## src/rtl/alu_pkg.sv

```systemverilog
// alu_pkg: op-code constants, FSM state encoding and shift kinds shared by the ALU unit.
package alu_pkg;
    localparam logic [3:0] ALU_OP_PASS_A = 4'b0000;
    localparam logic [3:0] ALU_OP_INC_A  = 4'b0001;
    localparam logic [3:0] ALU_OP_ADD    = 4'b0010;
    localparam logic [3:0] ALU_OP_ADD_C  = 4'b0011;
    localparam logic [3:0] ALU_OP_SUBB   = 4'b0100;
    localparam logic [3:0] ALU_OP_SUB    = 4'b0101;
    localparam logic [3:0] ALU_OP_DEC_A  = 4'b0110;
    localparam logic [3:0] ALU_OP_PASS_C = 4'b0111;
    localparam logic [3:0] ALU_OP_OR     = 4'b1000;
    localparam logic [3:0] ALU_OP_XNOR   = 4'b1010;
    localparam logic [3:0] ALU_OP_XOR    = 4'b1100;
    localparam logic [3:0] ALU_OP_NOT    = 4'b1110;
    localparam logic [3:0] ALU_OP_SHL    = 4'b1001;
    localparam logic [3:0] ALU_OP_SHR    = 4'b1011;
    localparam logic [3:0] ALU_OP_SRA    = 4'b1101;
    localparam logic [3:0] ALU_OP_ROL    = 4'b1111;

    typedef enum logic [1:0] {ST_IDLE, ST_BUSY, ST_DONE} state_t;
    typedef enum logic [1:0] {SH_SHL, SH_SHR, SH_SRA, SH_ROL} shift_t;
endpackage

```

## src/rtl/alu_core_comb.sv

```systemverilog
// alu_core_comb: combinational adder/logic/one-step shifter with Z/N/C/V flags.
// ALU_SHIFT_EN: logic ops with cin=1 become shifts (zero-amount form passes A through here).
module alu_core_comb
    import alu_pkg::*;
#(
    parameter int WIDTH = 8
) (
    input  logic [3:0]       i_op,
    input  logic [WIDTH-1:0] i_a,
    input  logic [WIDTH-1:0] i_b,
    input  logic             i_step,
    input  logic [WIDTH-1:0] i_sh_val,
    input  logic [1:0]       i_sh_kind,
    output logic [WIDTH-1:0] o_res,
    output logic             o_cout,
    output logic             o_zero,
    output logic             o_neg,
    output logic             o_ovf
);
    logic [WIDTH-1:0] w_y, w_logic, w_step;
    logic [WIDTH:0]   w_sum;
    logic             w_step_bit, w_shift_op;

`ifdef ALU_SHIFT_EN
    assign w_shift_op = i_op[3] & i_op[0];
`else
    assign w_shift_op = 1'b0;
`endif

    always_comb begin
        w_y = i_op[2:1] == 2'b00 ? '0 : i_op[2:1] == 2'b01 ? i_b : i_op[2:1] == 2'b10 ? ~i_b : '1;
        w_sum = {1'b0, i_a} + {1'b0, w_y} + {{WIDTH{1'b0}}, i_op[0]};
        w_logic = i_op[2:1] == 2'b00 ? i_a | i_b : i_op[2:1] == 2'b01 ? ~(i_a ^ i_b) :
                  i_op[2:1] == 2'b10 ? i_a ^ i_b : ~i_a;
        w_step = i_sh_kind == SH_SHL ? {i_sh_val[WIDTH-2:0], 1'b0} :
                 i_sh_kind == SH_SHR ? {1'b0, i_sh_val[WIDTH-1:1]} :
                 i_sh_kind == SH_SRA ? {i_sh_val[WIDTH-1], i_sh_val[WIDTH-1:1]} :
                                       {i_sh_val[WIDTH-2:0], i_sh_val[WIDTH-1]};
        // left shifts lose the msb, right shifts lose the lsb
        w_step_bit = (i_sh_kind == SH_SHL || i_sh_kind == SH_ROL) ? i_sh_val[WIDTH-1] : i_sh_val[0];
        o_res  = i_step ? w_step : w_shift_op ? i_a : i_op[3] ? w_logic : w_sum[WIDTH-1:0];
        o_cout = i_step ? w_step_bit : i_op[3] ? 1'b0 : w_sum[WIDTH];
        o_ovf  = (i_step || i_op[3]) ? 1'b0 :
                 (i_a[WIDTH-1] == w_y[WIDTH-1]) & (w_sum[WIDTH-1] != i_a[WIDTH-1]);
        o_zero = o_res == '0;
        o_neg  = o_res[WIDTH-1];
    end
endmodule

```

## src/rtl/alu_seq_unit.sv

```systemverilog
// alu_seq_unit: registered ALU with valid/ready on both sides and an IDLE/BUSY/DONE FSM.
// ALU_SHIFT_EN enables multi-cycle shifts; without it BUSY is never entered.
module alu_seq_unit
    import alu_pkg::*;
#(
    parameter int WIDTH = 8
) (
    input  logic             clk,
    input  logic             rst,
    input  logic             in_valid,
    output logic             in_ready,
    input  logic [3:0]       op,
    input  logic [WIDTH-1:0] a,
    input  logic [WIDTH-1:0] b,
    output logic             out_valid,
    input  logic             out_ready,
    output logic [WIDTH-1:0] result,
    output logic             cout,
    output logic             zero,
    output logic             neg,
    output logic             ovf
);
    localparam int SW = $clog2(WIDTH);

    state_t           r_state, w_next;
    shift_t           r_kind;
    logic [SW-1:0]    r_cnt;
    logic [WIDTH-1:0] r_sh, r_result, w_res;
    logic             r_cout, r_zero, r_neg, r_ovf;
    logic             w_cout, w_zero, w_neg, w_ovf;
    logic             w_accept, w_is_shift, w_start_busy, w_busy, w_last;

`ifdef ALU_SHIFT_EN
    assign w_is_shift = op[3] & op[0];
`else
    assign w_is_shift = 1'b0;
`endif

    assign w_start_busy = w_is_shift & (b[SW-1:0] != '0);
    assign w_busy = r_state == ST_BUSY;
    assign w_last = w_busy & (r_cnt == SW'(1));

    alu_core_comb #(.WIDTH(WIDTH)) u_core (
        .i_op      (op),
        .i_a       (a),
        .i_b       (b),
        .i_step    (w_busy),
        .i_sh_val  (r_sh),
        .i_sh_kind (r_kind),
        .o_res     (w_res),
        .o_cout    (w_cout),
        .o_zero    (w_zero),
        .o_neg     (w_neg),
        .o_ovf     (w_ovf)
    );

    always_comb begin
        in_ready  = r_state == ST_IDLE || (r_state == ST_DONE && out_ready);
        out_valid = r_state == ST_DONE;
        w_accept  = in_valid & in_ready;
        w_next    = r_state;
        if (w_accept)
            w_next = w_start_busy ? ST_BUSY : ST_DONE;
        else if (w_last)
            w_next = ST_DONE;
        else if (r_state == ST_DONE && out_ready)
            w_next = ST_IDLE;
    end

    always_ff @(posedge clk) begin
        if (rst)
            r_state <= ST_IDLE;
        else
            r_state <= w_next;
    end

    always_ff @(posedge clk) begin
        if (rst) begin
            r_result <= '0;
            r_cout   <= 1'b0;
            r_zero   <= 1'b0;
            r_neg    <= 1'b0;
            r_ovf    <= 1'b0;
            r_sh     <= '0;
            r_cnt    <= '0;
            r_kind   <= SH_SHL;
        end else begin
            if (w_busy) begin
                r_sh  <= w_res;
                r_cnt <= r_cnt - SW'(1);
            end
            if (w_accept && w_start_busy) begin
                r_sh   <= a;
                r_cnt  <= b[SW-1:0];
                r_kind <= shift_t'(op[2:1]);
            end
            // output registers change only when a result completes, so DONE holds them under backpressure
            if ((w_accept && !w_start_busy) || w_last) begin
                r_result <= w_res;
                r_cout   <= w_cout;
                r_zero   <= w_zero;
                r_neg    <= w_neg;
                r_ovf    <= w_ovf;
            end
        end
    end

    assign result = r_result;
    assign cout   = r_cout;
    assign zero   = r_zero;
    assign neg    = r_neg;
    assign ovf    = r_ovf;
endmodule

```

## config.mk

```make
export PLATFORM = asap7
export DESIGN_NAME = alu_seq_unit
export DESIGN_NICKNAME = d
export VERILOG_FILES = /design/src/rtl/alu_pkg.sv /design/src/rtl/alu_core_comb.sv /design/src/rtl/alu_seq_unit.sv
export SDC_FILE = /design/constraint.sdc
export NUM_CORES = 1
export LEC_CHECK = 0
export BUFFER_PORTS_ARGS = -buffer_cell BUFx4_ASAP7_75t_R
export CORE_MARGIN = 1.5
export CORE_UTILIZATION = 24
export CORNER = TC
export DETAILED_ROUTE_END_ITERATION = 16
export GPL_TIMING_DRIVEN = 0
export SLEW_MARGIN = 15
export SYNTH_ARGS = -nofsm -noshare
export SYNTH_HDL_FRONTEND = slang
export SYNTH_SLANG_ARGS = --single-unit
```

## constraint.sdc

```tcl
# times in ps, capacitances in fF
create_clock -name clk -period 1017 [get_ports clk]
set_input_delay 50.85 -clock clk [delete_from_list [all_inputs] [get_ports clk]]
set_output_delay 50.85 -clock clk [all_outputs]
set_load 1 [all_outputs]
```

## asap7_excerpts/config.mk

```make
# From asap7/config.mk (excerpt)
# The design's config.mk overrides what is set with ?=.
export DONT_USE_CELLS          = *x1p*_ASAP7* *xp*_ASAP7*
export DONT_USE_CELLS          += SDF* ICG*
export IO_PLACER_H             ?= M4
export IO_PLACER_V             ?= M5
export MIN_ROUTING_LAYER       ?= M2
export MIN_CLK_ROUTING_LAYER   ?= M4
export MAX_ROUTING_LAYER       ?= M7
```

## asap7_excerpts/tech.lef

```lef
# From asap7/lef/asap7_tech_1x_201209.lef (excerpt)
LAYER M2
  TYPE ROUTING ;
  DIRECTION HORIZONTAL ;
  WIDTH 0.018 ;
  PITCH 0.045 0.036 ;
END M2
LAYER M3
  TYPE ROUTING ;
  DIRECTION VERTICAL ;
  PITCH 0.036 ;
  WIDTH 0.018 ;
END M3
LAYER M4
  TYPE ROUTING ;
  DIRECTION HORIZONTAL ;
  PITCH 0.048 ;
  WIDTH 0.024 ;
END M4
LAYER M5
  TYPE ROUTING ;
  DIRECTION VERTICAL ;
  PITCH 0.048 ;
  WIDTH 0.024 ;
END M5
LAYER M6
  TYPE ROUTING ;
  DIRECTION HORIZONTAL ;
  PITCH 0.064 ;
  WIDTH 0.032 ;
END M6
LAYER M7
  TYPE ROUTING ;
  DIRECTION VERTICAL ;
  PITCH 0.064 ;
  WIDTH 0.032 ;
  TYPE ROUTING ;
  DIRECTION VERTICAL ;
END M7
# From asap7/lef/asap7sc7p5t_28_R_1x_220121a.lef (excerpt)
SITE asap7sc7p5t
  CLASS CORE ;
  SIZE 0.054 BY 0.270 ;
END asap7sc7p5t
```

## asap7_excerpts/setRC.tcl

```tcl
# From asap7/setRC.tcl (excerpt)
# kohm/um and fF/um, for estimates until the routed wires are extracted.
set_layer_rc -layer M2 -resistance 4.62311E-02 -capacitance 1.84542E-01
set_layer_rc -layer M3 -resistance 3.63251E-02 -capacitance 1.53955E-01
set_layer_rc -layer M4 -resistance 2.03083E-02 -capacitance 1.89434E-01
set_layer_rc -layer M5 -resistance 1.93005E-02 -capacitance 1.71593E-01
set_layer_rc -layer M6 -resistance 1.18619E-02 -capacitance 1.76146E-01
set_layer_rc -layer M7 -resistance 1.25311E-02 -capacitance 1.47030E-01
set_wire_rc -signal -resistance 3.23151E-02 -capacitance 1.73323E-01
set_wire_rc -clock -resistance 5.13971E-02 -capacitance 1.44549E-01
```

## asap7_excerpts/cells.lib

```liberty
/* An excerpt, not the whole library; the values are those that the flow read. It holds, for a
   selection of cell families, the type with the most total area after synthesis (run 1). Some cells
   of the worst setup path after synthesis (run 1) are included. Delay tables are given for some
   arcs of that path, cut to the rows and columns near its slews and loads. Of an arc's conditions,
   only those that set its delay on the path are kept. The other tables are samples, cut to their
   first index points. Units and nominal conditions, the same in each file, are given once.
   Everything else is left out. */
/* asap7/lib/NLDM/asap7sc7p5t_AO_RVT_TT_nldm_211120.lib.gz */
library (asap7sc7p5t_AO_RVT_TT_nldm_211120) {
  delay_model : table_lookup;
  capacitive_load_unit (1,ff);
  leakage_power_unit : "1pW";
  time_unit : "1ps";
  voltage_unit : "1V";
  input_threshold_pct_fall : 50;
  input_threshold_pct_rise : 50;
  nom_temperature : 25;
  nom_voltage : 0.7;
  output_threshold_pct_fall : 50;
  output_threshold_pct_rise : 50;
  slew_lower_threshold_pct_fall : 10;
  slew_lower_threshold_pct_rise : 10;
  slew_upper_threshold_pct_fall : 90;
  slew_upper_threshold_pct_rise : 90;
  operating_conditions (PVT_0P7V_25C) {
    process : 1;
    temperature : 25;
    voltage : 0.7;
  }
  lu_table_template (delay_template_7x7_x1) {
    variable_1 : input_net_transition;
    variable_2 : total_output_net_capacitance;
  }
  power_lut_template (power_template_7x7_x1) {
    variable_1 : input_transition_time;
    variable_2 : total_output_net_capacitance;
  }
  cell (AO21x1_ASAP7_75t_R) {
    area : 0.08748;
    leakage_power () {
      value : 121.333;
    }
    pin (Y) {
      direction : output;
      function : "(A1 * A2) + (B)";
      timing () {
        related_pin : "A1";
        timing_sense : positive_unate;
        timing_type : combinational;
        cell_fall (delay_template_7x7_x1) {
          index_1 ("20, 40, 80");
          index_2 ("1.44, 2.88");
          values ( \
            "27.4572, 32.7291", \
            "33.0527, 38.3962", \
            "40.6912, 46.1233" \
          );
        }
      }
      internal_power () {
        related_pin : "B";
        when : "(!A1 * !A2)";
        rise_power (power_template_7x7_x1) {
          index_1 ("5, 10, 20");
          index_2 ("0.72, 1.44");
          values ( \
            "0.101072, 0.105126", \
            "0.096912, 0.100737", \
            "0.092836, 0.0960597" \
          );
        }
      }
    }
    pin (A1) {
      direction : input;
      capacitance : 0.556025;
    }
    pin (A2) {
      direction : input;
      capacitance : 0.57002;
    }
    pin (B) {
      direction : input;
      capacitance : 0.570737;
    }
  }
}
/* asap7/lib/NLDM/asap7sc7p5t_INVBUF_RVT_TT_nldm_220122.lib.gz */
library (asap7sc7p5t_INVBUF_RVT_TT_nldm_211120) {
  lu_table_template (delay_template_7x7_x1) {
    variable_1 : input_net_transition;
    variable_2 : total_output_net_capacitance;
  }
  cell (BUFx2_ASAP7_75t_R) {
    area : 0.0729;
    pin (Y) {
      direction : output;
      function : "A";
      timing () {
        related_pin : "A";
        timing_sense : positive_unate;
        timing_type : combinational;
        cell_fall (delay_template_7x7_x1) {
          index_1 ("10, 20");
          index_2 ("2.88, 5.76, 11.52");
          values ( \
            "23.2247, 28.4881, 38.1668", \
            "26.8191, 32.0155, 41.7962" \
          );
        }
      }
    }
    pin (A) {
      direction : input;
      capacitance : 0.534279;
    }
  }
  cell (BUFx3_ASAP7_75t_R) {
    area : 0.08748;
    pin (Y) {
      direction : output;
      function : "A";
      timing () {
        related_pin : "A";
        timing_sense : positive_unate;
        timing_type : combinational;
        cell_fall (delay_template_7x7_x1) {
          index_1 ("5, 10, 20");
          index_2 ("2.88, 5.76, 11.52, 23.04");
          values ( \
            "18.8667, 22.6254, 29.2754, 41.9648", \
            "20.5664, 24.3236, 30.9962, 43.6936", \
            "24.2364, 27.9728, 34.4761, 47.1618" \
          );
        }
      }
    }
    pin (A) {
      direction : input;
      capacitance : 0.62959;
    }
  }
  cell (INVx1_ASAP7_75t_R) {
    area : 0.04374;
    leakage_power () {
      value : 51.1588;
    }
    pin (Y) {
      direction : output;
      function : "!A";
      timing () {
        related_pin : "A";
        timing_sense : negative_unate;
        timing_type : combinational;
        cell_fall (delay_template_7x7_x1) {
          index_1 ("20, 40, 80");
          index_2 ("0.72, 1.44, 2.88, 5.76, 11.52");
          values ( \
            "10.1061, 13.3743, 18.4017, 27.697, 46.399", \
            "13.269, 17.8226, 24.5832, 35.049, 53.655", \
            "17.3575, 23.7179, 33.1966, 47.1425, 68.0362" \
          );
        }
      }
    }
    pin (A) {
      direction : input;
      capacitance : 0.619928;
    }
  }
}
/* asap7/lib/NLDM/asap7sc7p5t_OA_RVT_TT_nldm_211120.lib.gz */
library (asap7sc7p5t_OA_RVT_TT_nldm_211120) {
  lu_table_template (delay_template_7x7_x1) {
    variable_1 : input_net_transition;
    variable_2 : total_output_net_capacitance;
  }
  cell (OA211x2_ASAP7_75t_R) {
    area : 0.11664;
    leakage_power () {
      value : 158.446;
    }
    pin (Y) {
      direction : output;
      function : "(A1 * B * C) + (A2 * B * C)";
    }
    pin (A1) {
      direction : input;
      capacitance : 0.488092;
    }
    pin (A2) {
      direction : input;
      capacitance : 0.516908;
    }
    pin (B) {
      direction : input;
      capacitance : 0.393812;
    }
    pin (C) {
      direction : input;
      capacitance : 0.404454;
    }
  }
  cell (OA21x2_ASAP7_75t_R) {
    area : 0.10206;
    pin (Y) {
      direction : output;
      function : "(A1 * B) + (A2 * B)";
      timing () {
        related_pin : "B";
        timing_sense : positive_unate;
        timing_type : combinational;
        when : "(A1 * !A2)";
        cell_fall (delay_template_7x7_x1) {
          index_1 ("10, 20");
          index_2 ("1.44, 2.88");
          values ( \
            "18.7101, 21.695", \
            "22.3075, 25.2924" \
          );
        }
      }
    }
    pin (A1) {
      direction : input;
      capacitance : 0.554684;
    }
    pin (A2) {
      direction : input;
      capacitance : 0.584891;
    }
    pin (B) {
      direction : input;
      capacitance : 0.572654;
    }
  }
}
/* asap7/lib/NLDM/asap7sc7p5t_SEQ_RVT_TT_nldm_220123.lib */
library (asap7sc7p5t_SEQ_RVT_TT_nldm_220123) {
  power_lut_template (passive_power_template_7x1) {
    variable_1 : input_transition_time;
  }
  cell (DFFHQNx1_ASAP7_75t_R) {
    area : 0.2916;
    leakage_power () {
      value : 229.737;
    }
    pin (QN) {
      direction : output;
      function : "IQN";
    }
    pin (CLK) {
      direction : input;
      capacitance : 0.474736;
      internal_power () {
        when : "(!D * !QN)";
        fall_power (passive_power_template_7x1) {
          index_1 ("5, 10, 20");
          values ( \
            "0.573837, 0.570405, 0.564506" \
          );
        }
      }
    }
    pin (D) {
      direction : input;
      capacitance : 0.558822;
    }
    ff (IQN,IQNN) {
      clocked_on : "CLK";
      next_state : "!D";
    }
  }
}
/* asap7/lib/NLDM/asap7sc7p5t_SIMPLE_RVT_TT_nldm_211120.lib.gz */
library (asap7sc7p5t_SIMPLE_RVT_TT_nldm_211120) {
  lu_table_template (delay_template_7x7_x1) {
    variable_1 : input_net_transition;
    variable_2 : total_output_net_capacitance;
  }
  cell (AND2x2_ASAP7_75t_R) {
    area : 0.08748;
    leakage_power () {
      value : 149.786;
    }
    pin (Y) {
      direction : output;
      function : "(A * B)";
    }
    pin (A) {
      direction : input;
      capacitance : 0.483326;
    }
    pin (B) {
      direction : input;
      capacitance : 0.526322;
    }
  }
  cell (FAx1_ASAP7_75t_R) {
    area : 0.20412;
    pin (CON) {
      direction : output;
      function : "(!A * !B) + (!A * !CI) + (!B * !CI)";
      timing () {
        related_pin : "CI";
        timing_sense : negative_unate;
        timing_type : combinational;
        when : "(!A * B)";
        cell_rise (delay_template_7x7_x1) {
          index_1 ("5, 10, 20, 40");
          index_2 ("0.72, 1.44, 2.88, 5.76, 11.52");
          values ( \
            "18.5292, 24.3588, 35.7799, 58.4032, 103.493", \
            "20.0723, 25.8776, 37.3081, 60.1437, 105.255", \
            "23.0903, 28.9828, 40.3977, 63.193, 108.287", \
            "29.4827, 35.5839, 47.0042, 69.6555, 114.823" \
          );
        }
      }
    }
    pin (SN) {
      direction : output;
      function : "(A * B * !CI) + (A * !B * CI) + (!A * B * CI) + (!A * !B * !CI)";
    }
    pin (A) {
      direction : input;
      capacitance : 1.82696;
    }
    pin (B) {
      direction : input;
      capacitance : 1.99671;
    }
    pin (CI) {
      direction : input;
      capacitance : 1.49446;
    }
  }
  cell (OR3x1_ASAP7_75t_R) {
    area : 0.08748;
    pin (Y) {
      direction : output;
      function : "(A) + (B) + (C)";
      timing () {
        related_pin : "B";
        timing_sense : positive_unate;
        timing_type : combinational;
        cell_fall (delay_template_7x7_x1) {
          index_1 ("10, 20, 40");
          index_2 ("0.72, 1.44, 2.88");
          values ( \
            "28.5706, 32.1562, 38.094", \
            "30.9661, 34.5532, 40.4876", \
            "35.4464, 39.0772, 45.0603" \
          );
        }
      }
    }
    pin (A) {
      direction : input;
      capacitance : 0.591509;
    }
    pin (B) {
      direction : input;
      capacitance : 0.553062;
    }
    pin (C) {
      direction : input;
      capacitance : 0.553348;
    }
  }
}
```

---- The excerpt's cells in the synthesized netlist (run 1) ----
instances and area
  library cell      count  total area (um^2)
  DFFHQNx1          12     3.499
  AO21x1            29     2.537
  OA211x2           19     2.216
  INVx1             35     1.531
  AND2x2            17     1.487
  BUFx2             18     1.312
  OR3x1             14     1.225
  OA21x2            10     1.021
  FAx1              2      0.408
  BUFx3             2      0.175
  other types (30)  108    13.195
  total             266    28.606

---- Slew, load and delay along the worst setup path after synthesis (run 1) ----
OpenSTA, ideal clock, no wires.
start of the path
  kind .................................... input port to flip-flop
  arrival at the input port ............... 50.8 ps
arcs
  library cell  timing arc  transitions  input slew (ps)  load (fF)  arc delay (ps)  output arrival (ps)
  BUFx3         A->Y        fall->fall   0.0              5.01       19.9            70.8
  BUFx3         A->Y        fall->fall   15.9             6.27       27.0            97.8
  BUFx2         A->Y        fall->fall   18.6             6.17       32.2            130.1
  AO21x1        A1->Y       fall->fall   25.1             1.49       29.1            159.1
  FAx1          CI->CON     fall->rise   15.1             0.62       20.8            179.9
  INVx1         A->Y        rise->fall   33.5             2.54       21.1            201.1
  FAx1          CI->CON     fall->rise   24.2             3.06       43.3            244.3
  INVx1         A->Y        rise->fall   72.2             3.29       33.4            277.7
  OR3x1         B->Y        fall->fall   38.0             0.57       34.2            311.9
  OA21x2        B->Y        fall->fall   11.5             0.59       17.5            329.4
  OA33x2        B3->Y       fall->fall   9.0              0.90       35.1            364.5
  OA221x2       C->Y        fall->fall   15.0             1.07       27.3            391.8
  OR4x1         B->Y        fall->fall   12.5             0.51       34.7            426.5
  OR5x1         E->Y        fall->fall   12.5             0.95       48.5            475.0
  OAI21x1       A2->Y       fall->rise   17.9             0.56       13.0            487.9
end of the path
  arrival time ............................ 487.9 ps
  data required time ...................... 995.5 ps
  path slack .............................. 507.6 ps

==> results of run 1 <==
worst paths after layout:
check,startpoint,end,slack [ps],cells after the start
setup reg to reg,r_state[1]$_SDFFE_PP0P_,zero$_SDFFE_PP0P_,757,6
hold reg to reg,zero$_SDFFE_PP0P_,zero$_SDFFE_PP0P_,65,2
hold / removal,rst,ovf$_SDFFE_PP0P_,23,2
setup / recovery,op[2],zero$_SDFFE_PP0P_,526,15
report_power, final:
part	leakage, nW	switching [mW]	internal, mW
Clock	0.358	0.00419	0.00531
Combinational	23.6	0.0178	0.0192
Sequential	2.71	0.000323	0.0154
Yosys cell counts (3+ instances only):
library cell,number
AND2x2,17
AND3x1,4
AND4x1,6
AO21x1,29
AO22x1,6
AOI21x1,6
AOI22x1,3
BUFx2,18
BUFx6f,3
DFFHQNx1,12
INVx1,35
NAND2x1,16
NOR2x1,11
OA211x2,19
OA21x2,10
OA31x2,3
OAI21x1,4
OR2x2,8
OR3x1,14
OR4x1,4
XNOR2x2,6
XOR2x2,3
metrics by stage:
step	total power, mW	hold WS, ps	setup slack, ps
finish	0.0622	22.5	526
global route	0.0648	22.8	510
CTS	0.0624	23.0	529
detailed placement	0.0532	64.0	473
global placement	0.0529	65.0	472
floorplan	0.0455	61.3	508
sequential cells by signal, indices dropped and copies added (netlist names):
| register | cells |
|---|---|
| result | 8 |
| cout | 1 |
| ovf | 1 |
| r_state | 1 |
| zero | 1 |
layer usage:
metal	up-vias	track usage	share of wire
M7	-	0	0
M1	998	-	-
M5	0	0.0129	0.038
M4	15	0.0118	0.089
M3	119	0.0723	0.42
M2	1284	0.106	0.45
M6	0	0	0
cell families (layout without fill, tap and decap cells):
kind of cell             Yosys count  after routing  share of synthesized area
flip-flops                        12             12                      0.122
XOR/XNOR                           9              9                     0.0505
buffers and inverters             59             91                      0.125
adder cells (fa/ha/maj)            4              4                     0.0234
AND/OR/NAND/NOR                   85             85                      0.276
AO/OA/AOI/OAI                     97             97                      0.403
worst reg2reg max path, stage by stage, from the launching register on:
cell and delay, ps:
DFFHQNx1 54, OR2x2 28, NAND2x1 23, AO221x1 40
OR4x1 38, OR5x1 50, OAI21x1 14
area by class of cell:
cell class,instances,share of cell area
multi-input combinational,195,0.631
sequential,12,0.102
timing repair buffer,29,0.0867
tap,78,0.0666
buffer,24,0.0598
inverter,35,0.0448
clock buffer,3,0.00897
==> metrics, run 1 <==
fin util=0.299; Syn Std Cell Area=approximately 29 um2; clk sink count=12; Routed Antenna Nets=0; largest cells by area after synthesis=DFFHQNx1 (12%), AO21x1 (8.9%), OA211x2 (7.7%), INVx1 (5.4%), AND2x2 (5.2%); largest stage delay on the critical path=49 ps; Register Area=3.50 um2; io pins=38; M4 Wirelength=around 60 um; Die H=13.9 um; drt via density=6.43; postcts setup bufs=0; TritonCTS clock tree=done; CTS max path bufs=2; Pwr Density=1820 mW/mm2; critical path endpoint category=register; data arrival time of the critical path=approximately 530 ps; Cell variety after synth=40; hold buffers post-CTS=0; per-cell routed wire length=between 1.5 and 2 um; fmax=2040 MHz; Peak VDD IR=roughly 1000 uV; Slew headroom=0.750; GRT Total Usage=0.0416; share of cells above drive strength 1=0.453; CP max-delay cell=OR5x1; Total Nets Final=326; Seq/Total Area, Yosys=0.122; DP Cell Count=373; clk slew on worst S/H paths=around 15 ps; total number of vias=2416; H-tree levels=1; Area growth syn-to-layout=19.4%; Critical Path RT=1051 ps; largest net degree at the start of global routing=11; # resized after CTS=0; yosys warns=1; Area after DPL=33.8 um2; Synth area leader=DFFHQNx1; Slew Viols, Final=0; Clock Skew=roughly 1.4 ps; Synth top area share=0.122; first-pass GRT wire length=1090 um; row count=39; crit start category=input port; RD Place Congestion=0.536; commonest non-fill, non-tap cell in the layout=INVx1; Seq cells post-synth=12; filler instances=554; worst slew pin tran=80.1 ps; CP bufs+invs=5; Synth Area per Inst=0.108 um2; post-route cell area=approximately 34 um2; total grt overflow=0; n_diodes=0; Max Cap Violations=0; drt pass-1 iters=3; final setup violation count=0; DRC=0; CP Class=in -> reg; port buffer count=29; commonest non-fill, non-tap cells in the layout=INVx1 (35), BUFx4 (32), AO21x1 (29); Pleak=26.7 nW; Final TNS setup=0 ps; dominant synthesized flop cell=DFFHQNx1; die area=194 um2; Hold Path Class=in -> reg; Cells after Synth=roughly 270; worst path cell trace=BUFx3, BUFx3, BUFx2, AO21x1, FAx1, INVx1, FAx1, INVx1, NAND2x1, OR2x2, AO32x1, XNOR2x2, OA21x2, OR5x1, OAI21x1; Syn Nets=roughly 300; status=completed; Crit Path Max Fanout=10; area of the multi-input gates=between 20 and 25 um2; post-route M2 wirelength=306 um; drt total wl=~680 um; Period Utilization, post-route=0.483; Final Non-Filler Cells=376; CP delay by family, top=buffers and inverters; number of global-route vias before repair=2199; Async SR Flop Fraction=0; Root Driver=BUFx4; Initial Util=0.250; RSZ-0062 raised after global routing=no; min cycle time layout=491 ps; Clock Latency Late Sink=48 ps; Final Hold Vio Count=0; HPWL Detailed=between 500 and 600 um; routed wl M3=282 um; DRT iter0 DRCs=59; CTS buffer count=3; core area=~110 um2; Die X=13.9 um
No activity file was read; power rests on OpenSTA's default activity.
==> inputs of run 2 (changes only) <==
==> constraint.sdc (replaced) <==
# times in ps, capacitances in fF
create_clock -name clk -period 450 [get_ports clk]
set_input_delay 22.5 -clock clk [delete_from_list [all_inputs] [get_ports clk]]
set_output_delay 22.5 -clock clk [all_outputs]
set_load 1 [all_outputs]
==> metrics, run 2 (synthesized netlist as in run 1, its figures left out) <==
status=completed; clk slew on worst S/H paths=15 ps (about the same); CTS buffer count=3 (unchanged); HPWL Detailed=552 um (+1.5%); number of global-route vias before repair=2231 (+1.5%); total grt overflow=0 (unchanged); per-cell routed wire length=1.81 um (+0.65%); Pleak=28.4 nW (+6.6%); min cycle time layout=416 ps; DRT iter0 DRCs=66 (+12%); Final Hold Vio Count=0 (unchanged); GRT Total Usage=0.0415 (-0.0000724); critical path endpoint category=register; Die H=13.9 um (unchanged); final setup violation count=0 (unchanged); Routed Antenna Nets=0 (unchanged); Die X=13.9 um (unchanged); Root Driver=BUFx4; max reg flops=8 (unchanged); first-pass GRT wire length=1100 um (+1.0%); die area=194 um2 (unchanged); # resized after CTS=0 (unchanged); Peak VDD IR=1800 uV (+77%); io pins=38 (unchanged); Period Utilization, post-route=0.925; Slew headroom=0.821 (+0.0714); Crit Path Max Fanout=10 (unchanged); largest net degree at the start of global routing=11 (unchanged); clk sink count=12 (unchanged); fin util=0.308 (+0.00931); post-route cell area=35.2 um2 (+3.1%); commonest non-fill, non-tap cell in the layout=INVx1; Final Power=143 uW (+130%); drt total wl=684 um (+1.2%); Setup WS post-layout=33.5 ps (-492 ps); CTS max path bufs=2 (unchanged); Hold Path Class=in -> reg; hold slack=10.9 ps (-11.6 ps); crit start category=input port; DP Cell Count=373 (unchanged); Area after DPL=34.7 um2 (+2.7%); commonest non-fill, non-tap cells in the layout=INVx1 (35), BUFx4 (32), AO21x1 (29); Final Non-Filler Cells=378 (+0.53%); n_diodes=0 (unchanged); total number of vias=2421 (+0.21%); TritonCTS clock tree=done; Pwr Density=4070 mW/mm2 (+120%); drt pass-1 iters=3 (unchanged); Area growth syn-to-layout=23.1%; worst slew pin tran=57.2 ps (-22.8 ps); DRC=0 (unchanged); share of cells above drive strength 1=0.457 (+0.00365); row count=39 (unchanged); Clock Skew=1.38 ps (-0.0504 ps); Clock Latency Late Sink=47 ps (about the same); core area=114 um2 (unchanged); Critical Path RT=484 ps (-567 ps); Total Nets Final=328 (+0.61%); Initial Util=0.250 (unchanged); Post-Place Worst Slack=-38.3 ps (-511 ps); Max Cap Violations=0 (unchanged); fmax=2400 MHz; drt via density=6.40 (-0.32%); data arrival time of the critical path=451 ps (-75 ps); Slew Viols, Final=0 (unchanged); CP Class=in -> reg; port buffer count=29 (unchanged); RD Place Congestion=0.529 (-1.3%); Final TNS setup=0 ps (unchanged); RSZ-0062 raised after global routing=no; H-tree levels=1 (unchanged)
[run 2: layer usage]
| layer | wire length [um] | part of all wire | up-vias | global-route usage |
|---|---|---|---|---|
| M7 | 0 | 0 | - | 0 |
| M6 | 0 | 0 | 0 | 0 |
| M5 | 25 | 0.037 | 0 | 0.0104 |
| M4 | 54 | 0.079 | 16 | 0.0122 |
| M3 | 302 | 0.44 | 107 | 0.0774 |
| M2 | 301 | 0.44 | 1297 | 0.102 |
| M1 | - | - | 1001 | - |
[run 2: worst paths after layout]
path | start | to | slack (ps) | cells past startpoint
worst max-delay path | op[2] | zero$_SDFFE_PP0P_ | 34 | 15
worst max register to register | r_state[1]$_SDFFE_PP0P_ | zero$_SDFFE_PP0P_ | 198 | 6
worst min-delay path | rst | cout$_SDFFE_PP0P_ | 11 | 3
worst min register to register | zero$_SDFFE_PP0P_ | zero$_SDFFE_PP0P_ | 65 | 2
[run 2: cell type report]
cell class	count	area, um2
sequential	12	3.50
clock buffer	3	0.306
tap	78	2.27
timing repair buffer	31	3.12
inverter	35	1.53
multi-input combinational	195	21.6
fill	575	79.1
buffer	24	2.89
[run 2: power by group]
| group | switching [mW] | internal, mW | leakage [nW] |
|---|---|---|---|
| clock | 0.00913 | 0.0120 | 0.358 |
| sequential | 0.000713 | 0.0348 | 2.71 |
| combinational | 0.0407 | 0.0461 | 25.4 |
[run 2: timing repair]
action	in CTS	in global routing
endpoints found under the hold margin	3	0
setup buffers	0	1
endpoints found under the setup margin	0	1
hold buffers	1	0
[run 2: worst max-delay path, stage by stage]
cell     delay, ps
BUFx12f         15
BUFx12f         19
BUFx12f         20
AO21x1          25
FAx1            24
INVx1           25
FAx1            40
INVx1           32
NAND2x1         29
OR2x2           26
AO32x1          37
XNOR2x2         41
OA21x2          24
OR5x1           49
OAI21x1         15
==> inputs of run 3 (changes only) <==
--- a/config.mk
+++ b/config.mk
@@ -9,6 +9,7 @@
 export CORE_MARGIN = 1.5
 export CORE_UTILIZATION = 24
 export CORNER = TC
+export CTS_BUF_LIST = BUFx8_ASAP7_75t_R BUFx16f_ASAP7_75t_R
 export DETAILED_ROUTE_END_ITERATION = 16
 export GPL_TIMING_DRIVEN = 0
 export SLEW_MARGIN = 15
==> metrics, run 3 (synthesized netlist as in run 1, its figures left out) <==
status=completed; Slew headroom=0.821 (about the same); Register Area=3.50 um2 (unchanged); n_diodes=0 (unchanged); H-tree levels=1 (unchanged); HPWL Detailed=552 um (unchanged); RSZ-0062 raised after global routing=no; min cycle time layout=422 ps (+5.52 ps); largest net degree at the start of global routing=11 (unchanged); Hold Path Class=in -> reg; CTS max path bufs=2 (unchanged); DP Cell Count=373 (unchanged); Total Nets Final=327 (-0.30%); Crit Path Max Fanout=10 (unchanged); Most Frequent Cell on Critical Path=BUFx12f; commonest non-fill, non-tap cell in the layout=INVx1; Final Hold Vio Count=0 (unchanged); number of global-route vias before repair=2233 (+0.090%); fmax=2370 MHz (-1.3%); drt pass-1 iters=3 (unchanged); Final Non-Filler Cells=377 (-0.26%); sw power=51.4 uW (+1.7%); data arrival time of the critical path=452 ps (about the same); die area=194 um2 (unchanged); DRT iter0 DRCs=75 (+14%); RD Place Congestion=0.529 (unchanged); max reg flops=8 (unchanged); switching part of the total=0.332 (-0.0207); total grt overflow=0 (unchanged); fin util=0.309 (+0.00128); crit start category=input port; worst slew pin tran=57.3 ps (+0.0128 ps); share of cells above drive strength 1=0.455 (-0.00182); Critical Path RT=480 ps (-5 ps); Period Utilization, post-route=0.938 (+0.0123); io pins=38 (unchanged); register share of total power=0.230 (-0.018); first-pass GRT wire length=1100 um (-0.18%); Setup WS post-layout=28.0 ps (-5.52 ps); Pleak=28.7 nW (+1.0%); # resized after CTS=0 (unchanged); row count=39 (unchanged); Post-Place Worst Slack=-38.3 ps (unchanged); drt total wl=685 um (+0.15%); commonest non-fill, non-tap cells in the layout=INVx1 (35), AO21x1 (29), BUFx4 (29); CP Class=in -> reg; drt via density=6.43 (+0.43%); worst path cell trace=BUFx12f, BUFx12f, BUFx12f, AO21x1, FAx1, INVx1, FAx1, INVx1, NAND2x1, OR2x2, AO32x1, XNOR2x2, OA21x2, OR5x1, OAI21x1; DRC=0 (unchanged); area of the multi-input gates=21.6 um2 (unchanged); Routed Antenna Nets=0 (unchanged); Clock Latency Late Sink=42 ps (-5 ps); port buffer count=29 (unchanged); critical path endpoint category=register; per-cell routed wire length=1.82 um (+0.41%); core area=114 um2 (unchanged); clk slew on worst S/H paths=11 ps (-4 ps); clock share of power=0.210 (+0.063); CTS buffer count=3 (unchanged); GRT Total Usage=0.0415 (unchanged); total number of vias=2425 (+0.17%); clk sink count=12 (unchanged); Slew Viols, Final=0 (unchanged); filler instances=570 (-0.87%); internal power=103 uW (+11%); Area growth syn-to-layout=23.6%; final setup violation count=0 (unchanged); CP max-delay cell=OR5x1; Root Driver=BUFx8; largest stage delay on the critical path=49 ps (about the same); Clock Skew=0.660 ps (-0.719 ps); Die X=13.9 um (unchanged); Initial Util=0.250 (unchanged); Peak VDD IR=2380 uV (+32%); Logic pwr share=0.560 (-0.045); TritonCTS clock tree=done; Die H=13.9 um (unchanged); Max Cap Violations=0 (unchanged); Pwr Density=4380 mW/mm2 (+7.6%)
-- run 3: metal layers --
| layer | share of wire | GRT usage | up-vias | wire length, um |
|---|---|---|---|---|
| M3 | 0.44 | 0.0771 | 111 | 303 |
| M2 | 0.45 | 0.102 | 1299 | 307 |
| M1 | - | - | 999 | - |
| M6 | 0 | 0 | 0 | 0 |
| M4 | 0.073 | 0.0122 | 16 | 50 |
| M5 | 0.034 | 0.0104 | 0 | 23 |
| M7 | 0 | 0 | - | 0 |
-- run 3: through the flow --
stage / power [mW] / instance area (um2) / TNS [ps] / hold WS (ps)
3_3_place_gp: 0.122 / 34.7 / -34.7 / 46.6
4_1_cts: 0.155 / 35.3 / 0 / 1.25
5_1_grt: 0.160 / 35.4 / 0 / 1.53
6_report: 0.155 / 35.4 / 0 / 0.736
3_5_place_dp: 0.123 / 34.7 / -38.3 / 46.7
2_1_floorplan: 0.105 / 29.5 / -1.27 / 42.4
-- run 3: worst max-delay path, delay by kind of cell --
kind	cells	cell delay, ps
XOR/XNOR	1	41
buffers and inverters	5	112
AND/OR/NAND/NOR	3	105
adder cells (fa/ha/maj)	2	64
AO/OA/AOI/OAI	4	101
-- run 3: area by class of cell --
cell class,count,area share
multi-input cells,195,0.611
repair buffers,30,0.0862
clock buffers,3,0.0148
inverters,35,0.0433
well taps,78,0.0643
flip-flops and latches,12,0.0990
plain buffers,24,0.0816
-- run 3: final timing paths --
path	from	to	slack, ps	depth (start not counted)
max	op[2]	zero$_SDFFE_PP0P_	28	15
min	rst	cout$_SDFFE_PP0P_	0.7	2
max reg2reg	r_state[1]$_SDFFE_PP0P_	zero$_SDFFE_PP0P_	198	6
min reg2reg	zero$_SDFFE_PP0P_	zero$_SDFFE_PP0P_	65	2
-- run 3: power by group through the flow --
stage	combinational, mW	clock (mW)	sequential (mW)
2_1_floorplan	0.0689	0	0.0364
3_3_place_gp	0.0858	0	0.0365
3_5_place_dp	0.0866	0	0.0365
4_1_cts	0.0867	0.0327	0.0357
5_1_grt	0.0912	0.0333	0.0358
6_report	0.0867	0.0325	0.0357
-- run 3: repair_timing --
action / in CTS / in global routing
setup endpoints to repair: 0 / 1
hold buffers: 0 / 0
setup buffers: 0 / 1
